==> config.mk <==
export PLATFORM = asap7
export DESIGN_NAME = mod_rst_seq
export DESIGN_NICKNAME = d
export VERILOG_FILES = /design/src/rtl/mod_rst_seq.sv
export SDC_FILE = /design/constraint.sdc
export NUM_CORES = 1
export LEC_CHECK = 0
export BUFFER_PORTS_ARGS = -buffer_cell BUFx2_ASAP7_75t_R
export CORE_MARGIN = 1.2
export CORE_UTILIZATION = 40
export CORNER = BC
export DETAILED_ROUTE_END_ITERATION = 8
export GPL_TIMING_DRIVEN = 0
export PLACE_DENSITY_LB_ADDON = 0.05
export SLEW_MARGIN = 20
export SYNTH_ARGS = -nofsm -noshare
export SYNTH_HDL_FRONTEND = slang
export SYNTH_SLANG_ARGS = --single-unit
export TNS_END_PERCENT = 5
==> constraint.sdc <==
# times in ps, capacitances in fF
create_clock -name i_clk -period 170 [get_ports i_clk]
set_input_delay 34 -clock i_clk [delete_from_list [all_inputs] [get_ports i_clk]]
set_output_delay 34 -clock i_clk [all_outputs]
set_load 2 [all_outputs]
==> src/rtl/mod_rst_seq.sv <==
// PLL lock qualification and reset sequencer: synchronizes i_locked, qualifies it,
// holds o_rst for a minimum width, then releases. Optional lock-loss counter: MOD_RST_SEQ_LOSSCNT_EN.
module mod_rst_seq #(
  parameter int STABLE_CYCLES   = 1024,
  parameter int RST_HOLD_CYCLES = 16,
  parameter int SYNC_STAGES     = 2
) (
  input  logic       i_clk,
  input  logic       i_rst,
  input  logic       i_locked,
  input  logic       i_soft_rst,
  output logic       o_rst,
  output logic       o_ready,
  output logic [1:0] o_state
`ifdef MOD_RST_SEQ_LOSSCNT_EN
  ,
  output logic [7:0] o_loss_cnt
`endif
);

  // state     | meaning
  // WAIT_LOCK | no synchronized lock, reset asserted
  // STABLE    | lock seen, counting consecutive locked cycles
  // HOLD      | lock qualified, reset held for minimum width
  // RUN       | reset released, downstream ready

  localparam int CNT_MAX = (STABLE_CYCLES > RST_HOLD_CYCLES) ? STABLE_CYCLES : RST_HOLD_CYCLES;
  localparam int CNT_W   = $clog2(CNT_MAX) + 1;

  typedef enum logic [1:0] {
    WAIT_LOCK = 2'd0,
    STABLE    = 2'd1,
    HOLD      = 2'd2,
    RUN       = 2'd3
  } state_t;

  state_t                 state, state_nx;
  logic [CNT_W-1:0]       cnt, cnt_nx;
  logic [SYNC_STAGES-1:0] sync;
  logic                   locked_s;

  assign locked_s = sync[SYNC_STAGES-1];
  assign o_state  = state;

  always_comb begin
    state_nx = state;
    cnt_nx   = '0;
    case (state)
      WAIT_LOCK: if (locked_s) state_nx = STABLE;
      STABLE: begin
        if (!locked_s)
          state_nx = WAIT_LOCK;
        else if (cnt == CNT_W'(STABLE_CYCLES - 1))
          state_nx = HOLD;
      end
      HOLD: begin
        if (!locked_s)
          state_nx = WAIT_LOCK;
        else if (cnt == CNT_W'(RST_HOLD_CYCLES - 1))
          state_nx = RUN;
      end
      RUN: begin
        // lock loss outranks a simultaneous soft reset request
        if (!locked_s)
          state_nx = WAIT_LOCK;
        else if (i_soft_rst)
          state_nx = HOLD;
      end
      default: state_nx = WAIT_LOCK;
    endcase
    if (state_nx == state && (state == STABLE || state == HOLD))
      cnt_nx = cnt + 1'b1;
  end

  // outputs are registered from the next state so they move on the same edge as the FSM
  always_ff @(posedge i_clk) begin
    if (i_rst) begin
      sync    <= '0;
      state   <= WAIT_LOCK;
      cnt     <= '0;
      o_rst   <= 1'b1;
      o_ready <= 1'b0;
    end else begin
      sync    <= {sync[SYNC_STAGES-2:0], i_locked};
      state   <= state_nx;
      cnt     <= cnt_nx;
      o_rst   <= (state_nx != RUN);
      o_ready <= (state_nx == RUN);
    end
  end

`ifdef MOD_RST_SEQ_LOSSCNT_EN
  always_ff @(posedge i_clk) begin
    if (i_rst)
      o_loss_cnt <= '0;
    else if (state == RUN && state_nx == WAIT_LOCK && o_loss_cnt != 8'hFF)
      o_loss_cnt <= o_loss_cnt + 8'd1;
  end
`endif

endmodule

# Word-level counts from Yosys, hierarchy flattened
# Cells that the tools add are included.
# W data, S select, Z words.
# totals
wordCells,27
reg_bits,17
output_inout_bits,4
# op_classes
addsub,1
muxes,8
n_reduce_logical,4
n_bitwise,1
eq_ne,8
# op_table
op,n
$mux W2,7
$add A11 B1 Y11 const B,1
$eq A11 B10 Y1 const B,1
$eq A11 B4 Y1 const B,1
$pmux W2 S4,1
$eq A2 B2 Y1 const B,3
$eq A2 B1 Y1 const B,1
$eq A2 B2 Y1,1
$logic_not A2 Y1,1
$ne A2 B2 Y1 const B,1
$reduce_or A2 Y1,1
$logic_and A1 B1 Y1,1
$logic_or A1 B1 Y1,1
$not A1 Y1,1

# Longest topological paths before layout
# Gate-level depths: netlist (run 1).
# depth
depth_word,8
ltp_mapped,6

# Least setup slack after synthesis (run 1)
# No wires, ideal clock.
# synth_path
path_kind,register -> register
startpoint,reg cnt[0]
endpoint,reg cnt[0]
period_less_slack_ps,196.0
setup_slack_ps,-26.0
setup_time_ps,6.2
arrival_time_ps,189.8
path_stages_with_launch,7
path_buffers,2
required_time_ps,163.8
cell_sequence,DFFHQNx1 -> OR5x1 -> BUFx3 -> OR5x1 -> AO32x1 -> BUFx6f -> AND2x4
# synth_via
elab_chain_cells,8
elab_cells_between_ends,12
cone_classes,1 x add/sub; 3 x eq/ne; 5 x mux; 1 x bitwise; 2 x reduce/logical
# synth_lines
element,line,source
"start, declared",38,"logic [CNT_W-1:0] cnt, cnt_nx;"
"start signal, assigned",86,cnt <= cnt_nx;
$eq A11 B4 Y1 / $eq A11 B10 Y1 (equally long branches),"59, 53",
$mux W2 (on tied branches),"59, 53",
$mux W2 (on tied branches),"57, 51",
$pmux W2 S4,48,case (state)
$eq A2 B2 Y1,71,if (state_nx == state && (state == STABLE || state == HOLD))
$logic_and A1 B1 Y1,71,
$not A1 Y1 (no source line),n/a,
$reduce_or A2 Y1 (no source line),n/a,
# Several ways; a longest one is shown, not always the timed one.
# A chain may end at the register's enable or synchronous reset.

# Final worst setup path (run 1)
# layout_path
startpoint,reg cnt[0]
endpoint,reg cnt[10]
# The elaborated chain is that of the path after synthesis.

==> flow_summary.toml, run 1 <==
[yosys]
netlist_instances = 78
syn_avg_cell_area_sq_um = 0.142
synth_area_sq_um = 11.1
yosysSeqAreaShare = 0.446
yosys_register_bits = 17
yosys_most_used_dff = "DFFHQNx1"
synth_nets = 82
ys_types = 23
synth_area_leader_cell = "DFFHQNx1"
synth_top_cells_by_count = "DFFHQNx1 (17), INVx1 (7), NAND2x1 (7)"
synth.most_common_cell = "DFFHQNx1"
async_reset_ff_frac = 0
yosysTopAreaCellShare = 0.446
yosys_warnings = 1
synthTopCellsByArea = "DFFHQNx1 (45%), AND3x2 (5.5%), NAND2x1 (5.5%)"

[timing]
period_minus_slack_ps = 183
fin_tns_setup_ps = -115
worst_slack_ps = -12.5
max_slew.worst_pin.slew_ps = 42.7
fin_hold_ws_ps = 7.44
hold_viol = 0
fin_skew_ps = 2.21
max_freq_mhz = 5480
fin_crit_sh = 1.07
relSlewSlack = 0.867
setup-violations-final = 10
slew_viol_final = 0
rsz0062_at_grt = "yes"

[floorplan]
initial_utilization = 0.441
die_height_um = 7.67
die_width_um = 7.67
core-area_sq_um = 25.2
fp.dieArea_sq_um = 58.8
io_pins = 8
core.rowCount = 18

[status]
violations = "setup timing"
status = "finished with violations"

[critical_path]
start_kind = "flip-flop"
end_kind = "flip-flop"
cp_max_fo = 5
crit_slowest_cell = "DFFHQNx2"
worstPathRequired_ps = 203
path_class = "flip-flop to flip-flop"
path_cells = "OR5x1 > OR5x1 > AO32x1 > BUFx6f > AND2x4"
cpPeakStageDelay_ps = 47
cpMostUsedCell = "OR5x1"
cp_data_arrival_time_ps = 216
rrSetupSlack_ps = -13

[placement]
place_hpwl_um = 115
dp.cells = 121
place_ws_ps = -33.2
gp_congestion = 0.454
port_buffers = 7
dpl-instance-area_sq_um = 12.7

[clock_network]
clk_path_buf_depth = 2
clk_latency_ps = 33
cts-root-buf = "BUFx2"
ctsHoldBuffers = 0
cts_tree = "built"
clock_sinks = 17
cts_max_level = 1
clk_pin_slew_ps = 21
numCtsBuffers = 3

[drt]
wirelength_um = 170
vias = 700
vias_per_cell = 5.22
drt_iter0_markers = 4
routedWlPerCell_um = 1.27
drt_first_pass_iters = 2
ant_nets = 0
drc = 0

[finish]
instances_no_fill = 134
final_net_count = 103
diodes = 0
syn2layout_area_growth_pct = 24.4
drive_gt1_frac = 0.480
utilization = 0.549
final_area_sq_um = 13.8

[run]
maxCapViolations = 0

[global_route]
grt_usage = 0.0410
gr-total-overflow = 0
grt_pass1_wl_um = 299
grt_pass1_vias = 696
grt_max_degree = 10

[worst_hold_path]
hp-class = "input pin to flip-flop"

[pwr]
leakage_nw = 9.18
ir_worst_vdd_uv = 7050
power_density_mw_per_mm2 = 17100
power_mw = 0.236
## state kept, by name, summed over array words and instances (netlist names)
register	cells
sync	2
o_rst	1
o_state	2
cnt	11
o_ready	1
## routing by layer
| layer | global-route usage | routed length, um |
|---|---|---|
| M6 | 0 | 0 |
| M3 | 0.0714 | 78 |
| M4 | 0.0162 | 7 |
| M7 | 0 | 0 |
| M5 | 0.0224 | 7 |
| M2 | 0.0921 | 77 |
## cell families (layout without fill, tap and decap cells)
family	after synthesis	count (layout)	share of synthesized area
compound gates	8	8	0.0919
xor+xnor	3	3	0.0433
buf+inv	9	29	0.0486
flops	17	17	0.446
simple gates	41	41	0.370
## layout make-up
cell class,count,area (sq um)
inverter,7,0.306
timing repair buffer,17,1.39
multi-input combinational,52,5.67
fill,140,11.4
clock buffer,4,0.292
buffer,1,0.146
sequential,17,4.97
tap,36,1.05
## path summary, 6_finish.rpt
| kind | startpoint | end | depth (start not counted) |
|---|---|---|---|
| setup reg to reg | cnt[0] | cnt[10] | 5 |
| hold reg to reg | sync[0] | sync[1] | 1 |
| setup / recovery | cnt[0] | cnt[10] | 5 |
| hold / removal | i_rst | sync[1] | 2 |
## cell usage in the layout, fill, tap and decap left out, types with 3 or more instances in the layout
master / count
AND2x2: 3
AND2x4: 4
AND3x2: 6
BUFx2: 11
BUFx3: 10
DFFHQNx1: 16
INVx1: 7
NAND2x1: 7
NOR2x1: 4
OAI21x1: 3
OR2x2: 4
OR4x1: 4
## timing repair
action | 4_1_cts | 5_1_grt
cloned | 1 | 0
gates resized for setup | 2 | 0
endpoints found under the setup margin | 12 | 13
pin swaps | 6 | 7
setup buffers | 8 | 1
endpoints found under the hold margin | 0 | 0
## power by group
part	leakage, nW	internal [mW]	total [mW]	switching (mW)
sequential	2.80	0.150	0.151	0.000759
clock	0.174	0.0315	0.0789	0.0474
combinational	6.21	0.00282	0.00585	0.00302
## critical path, delay by kind of cell (launching register included)
kind,cells,cell delay (ps)
simple gates,3,87
buf+inv,1,18
flops,1,47
compound gates,1,30
Power figures use the tool's default switching activity.
==> inputs of run 2 (changes only) <==
--- a/config.mk
+++ b/config.mk
@@ -7,7 +7,7 @@
 export LEC_CHECK = 0
 export BUFFER_PORTS_ARGS = -buffer_cell BUFx2_ASAP7_75t_R
 export CORE_MARGIN = 1.2
-export CORE_UTILIZATION = 40
+export CORE_UTILIZATION = 33
 export CORNER = BC
 export DETAILED_ROUTE_END_ITERATION = 8
 export GPL_TIMING_DRIVEN = 0
==> flow_summary.toml, run 2 (synthesis gave the netlist of run 1 again) <==
[pwr]
power_mw = 0.236
ir_worst_vdd_uv = 7650
leakage_nw = 9.18
power_density_mw_per_mm2 = 16900

[timing]
relSlewSlack = 0.867
rsz0062_at_grt = "yes"
slew_viol_final = 0
period_minus_slack_ps = 186
hold_viol = 0
worst_slack_ps = -16.3
max_freq_mhz = 5370
setup-violations-final = 11
fin_hold_ws_ps = 7.67
max_slew.worst_pin.slew_ps = 42.5
fin_crit_sh = 1.10
fin_tns_setup_ps = -158
fin_skew_ps = 2.21

[placement]
port_buffers = 7
dpl-instance-area_sq_um = 12.8
dp.cells = 125
gp_congestion = 0.450
place_ws_ps = -34.8
place_hpwl_um = 118

[finish]
final_net_count = 103
syn2layout_area_growth_pct = 25.5
diodes = 0
largest_register = "cnt"
final_area_sq_um = 13.9
drive_gt1_frac = 0.480
layout_commonest_cell = "DFFHQNx1"
instances_no_fill = 138
largest_reg_flops = 11
final_cell_mix = "DFFHQNx1 (16), BUFx2 (11), BUFx3 (10)"
utilization = 0.451

[clock_network]
clk_latency_ps = 33
cts_tree = "built"
cts_max_level = 1
clk_path_buf_depth = 2
clock_sinks = 17
numCtsBuffers = 3
clk_pin_slew_ps = 22
cts-root-buf = "BUFx2"

[worst_hold_path]
holdPathEnd = "sync[1]"
min_from = "i_rst"
holdPathStages = 2
hp-class = "input pin to flip-flop"

[drt]
wirelength_um = 169
m2_length_um = 79
drt_iter0_markers = 5
drt_first_pass_iters = 2
vias = 703
ant_nets = 0
routedWlPerCell_um = 1.22
vias_per_cell = 5.09
wl_m3_um = 71
drc = 0
dr_wl_m4_um = 10

[run]
maxCapViolations = 0

[floorplan]
io_pins = 8
fp.dieArea_sq_um = 67.3
core.rowCount = 20
core-area_sq_um = 30.9
die_width_um = 8.20
initial_utilization = 0.359
die_height_um = 8.20

[critical_path]
rrSetupSlack_ps = -16
end_kind = "flip-flop"
path_class = "flip-flop to flip-flop"
worstPathRequired_ps = 205
reg2reg_depth = 6
start_kind = "flip-flop"
cp_max_fo = 5
cp_data_arrival_time_ps = 221
timing.rr.start = "cnt[0]"
worstReg2RegEnd = "cnt[3]"

[global_route]
grt_pass1_vias = 666
grt_pass1_wl_um = 288
grt_max_degree = 10
gr-total-overflow = 0
grt_usage = 0.0342

[status]
status = "finished with violations"
violations = "setup timing"
==> run 2: timing repair <==
| action | 4_1_cts | 5_1_grt |
|---|---|---|
| hold buffers | 0 | 0 |
| endpoints found under the setup margin | 12 | 12 |
| cloned | 1 | 0 |
| endpoints found under the hold margin | 0 | 0 |
| setup buffers | 8 | 1 |
| resized for setup | 1 | 1 |
| pin swaps | 4 | 8 |
==> run 2: worst max-delay path by stage <==
| stage | start | endpoint | slack, ps | cells after the start |
|---|---|---|---|---|
| after detailed placement | cnt[0] | cnt[5] | -35 | 6 |
| after global placement | cnt[0] | cnt[10] | -36 | 6 |
| after global routing | cnt[0] | cnt[3] | -19 | 6 |
| after floorplan | cnt[0] | cnt[10] | -24 | 6 |
| final | cnt[0] | cnt[3] | -16 | 6 |
| after CTS | cnt[4] | cnt[10] | -18 | 6 |
==> run 2: cell type report <==
cell class	count	area [sq um]
fillers	176	17.0
multi-input cells	52	5.67
flip-flops and latches	17	4.97
repair buffers	17	1.39
well taps	40	1.17
inverters	7	0.306
clock buffers	4	0.292
plain buffers	1	0.146
==> run 2: routing by layer <==
metal	up-vias	GRT usage	share of wire
M5	0	0.0189	0.041
M1	303	-	-
M2	364	0.0797	0.47
M6	0	0	0
M4	9	0.0128	0.059
M7	-	0	0
M3	27	0.0582	0.42
==> run 2: critical path, cell delays in order (launching register included) <==
cell      delay (ps)
DFFHQNx2          45
BUFx3             16
OR4x1             32
OR4x1             28
AO32x1            31
BUFx3             20
AND3x2            14
==> run 2: where the power goes <==
part	switching [mW]	internal, mW
Sequential	0.000759	0.150
Combinational	0.00306	0.00286
Clock	0.0475	0.0315
Total	0.0513	0.185
==> inputs of run 3 (changes only) <==
--- a/config.mk
+++ b/config.mk
@@ -10,8 +10,8 @@
 export CORE_UTILIZATION = 33
 export CORNER = BC
 export DETAILED_ROUTE_END_ITERATION = 8
-export GPL_TIMING_DRIVEN = 0
 export PLACE_DENSITY_LB_ADDON = 0.05
+export SKIP_LAST_GASP = 1
 export SLEW_MARGIN = 20
 export SYNTH_ARGS = -nofsm -noshare
 export SYNTH_HDL_FRONTEND = slang
==> flow_summary.toml, run 3 (synthesis gave the netlist of run 1 again) <==
[global_route]
grt_pass1_vias = 715
m4_usage = 0.0122
grt_pass1_wl_um = 290
grt_usage = 0.0343
gr-total-overflow = 0
busiest_layer = "M2"
grtUsagem2 = 0.0741
grt_use_m3 = 0.0643
grt_max_degree = 12

[timing]
fin_hold_ws_ps = 6.58
rsz0062_at_grt = "yes"
max_freq_mhz = 5770
worst_slack_ps = -3.43
slew_viol_final = 0
relSlewSlack = 0.905
setup-violations-final = 11
max_slew.worst_pin.slew_ps = 30.3
fin_skew_ps = 2.42
hold_viol = 0
fin_crit_sh = 1.02
fin_tns_setup_ps = -23.1
period_minus_slack_ps = 173

[critical_path]
cp_data_arrival_time_ps = 209
cpPeakStageDelay_ps = 44
critical_path_buf_inv_count = 1
timing.rr.start = "cnt[2]"
path_cells = "OR5x1 > OR5x1 > AO32x1 > BUFx6f > AND2x4"
crit_slowest_cell = "DFFHQNx1"
cp_max_fo = 11
worstPathRequired_ps = 205
cpMostUsedCell = "OR5x1"
start_kind = "flip-flop"
startpoint = "cnt[2]"
path_class = "flip-flop to flip-flop"
end_kind = "flip-flop"
cpLargestDelayFamily = "simple AND/OR/NAND/NOR gates"

[finish]
syn2layout_area_growth_pct = 31.1
instances_no_fill = 144
fillCellCount = 173
drive_gt1_frac = 0.500
final_area_sq_um = 14.6
final_cell_mix = "DFFHQNx1 (16), BUFx3 (16), BUFx2 (10)"
largest_reg_flops = 11
utilization = 0.471
largest_register = "cnt"
final_net_count = 109
diodes = 0

[status]
violations = "setup timing"
status = "finished with violations"

[floorplan]
die_width_um = 8.20
fp.dieArea_sq_um = 67.3
initial_utilization = 0.359
io_pins = 8
core.rowCount = 20
core-area_sq_um = 30.9
die_height_um = 8.20

[clock_network]
ctsHoldBuffers = 0
numCtsBuffers = 3
clock_sinks = 17
cts_max_level = 1
post_cts_resized = 0
cts_setup_buffers = 1
clk_pin_slew_ps = 23
cts_tree = "built"
cts-root-buf = "BUFx2"
clk_latency_ps = 34
clk_path_buf_depth = 2

[drt]
drt_iter0_markers = 7
vias_per_cell = 5.18
drt_first_pass_iters = 2
routedWlPerCell_um = 1.20
drc = 0
ant_nets = 0
wirelength_um = 173
vias = 746

[placement]
dpl-instance-area_sq_um = 14.0
dp.cells = 139
place_hpwl_um = 134
place_ws_ps = -4.28
gp_congestion = 0.459
port_buffers = 7

[worst_hold_path]
hp-class = "input pin to flip-flop"
min_from = "i_rst"

[pwr]
ir_worst_vdd_uv = 7830
leakage_nw = 10.2
power_density_mw_per_mm2 = 18700
power_mw = 0.272

[run]
maxCapViolations = 0
==> run 3: cell count changes in the layout (fill, tap and decap cells not counted), sizes merged <==
cell,previous run,this run
BUF,22,28
==> run 3: worst register-to-register path, stage delays in order, from the launching register on <==
cell and delay [ps]:
DFFHQNx1 44, OR5x1 36, OR5x1 36, AO32x1 26, BUFx6f 17, AND2x4 16
==> run 3: area by class of cell <==
type | count | area, sq um | area share
sequential | 17 | 4.97 | 0.341
inverter | 7 | 0.306 | 0.0210
clock buffer | 4 | 0.452 | 0.0310
tap | 40 | 1.17 | 0.0801
multi-input combinational | 52 | 5.61 | 0.385
timing repair buffer | 24 | 2.06 | 0.141
==> run 3: worst paths after layout <==
check / slack [ps] / cells past startpoint / end
min reg2reg: 34 / 1 / sync[1]
max reg2reg: -3 / 5 / cnt[1]
max: -3 / 5 / cnt[1]
min: 7 / 2 / sync[1]
==> run 3: where the power goes <==
group	internal (mW)	leakage (nW)	switching, mW
Sequential	0.150	2.80	0.000756
Combinational	0.00307	7.05	0.00299
Clock	0.0636	0.359	0.0516
==> run 3: metal layers <==
metal | up-vias | routed length, um
M7 | - | 0
M6 | 0 | 0
M5 | 0 | 6
M4 | 10 | 8
M3 | 26 | 83
M2 | 395 | 74
M1 | 315 | -
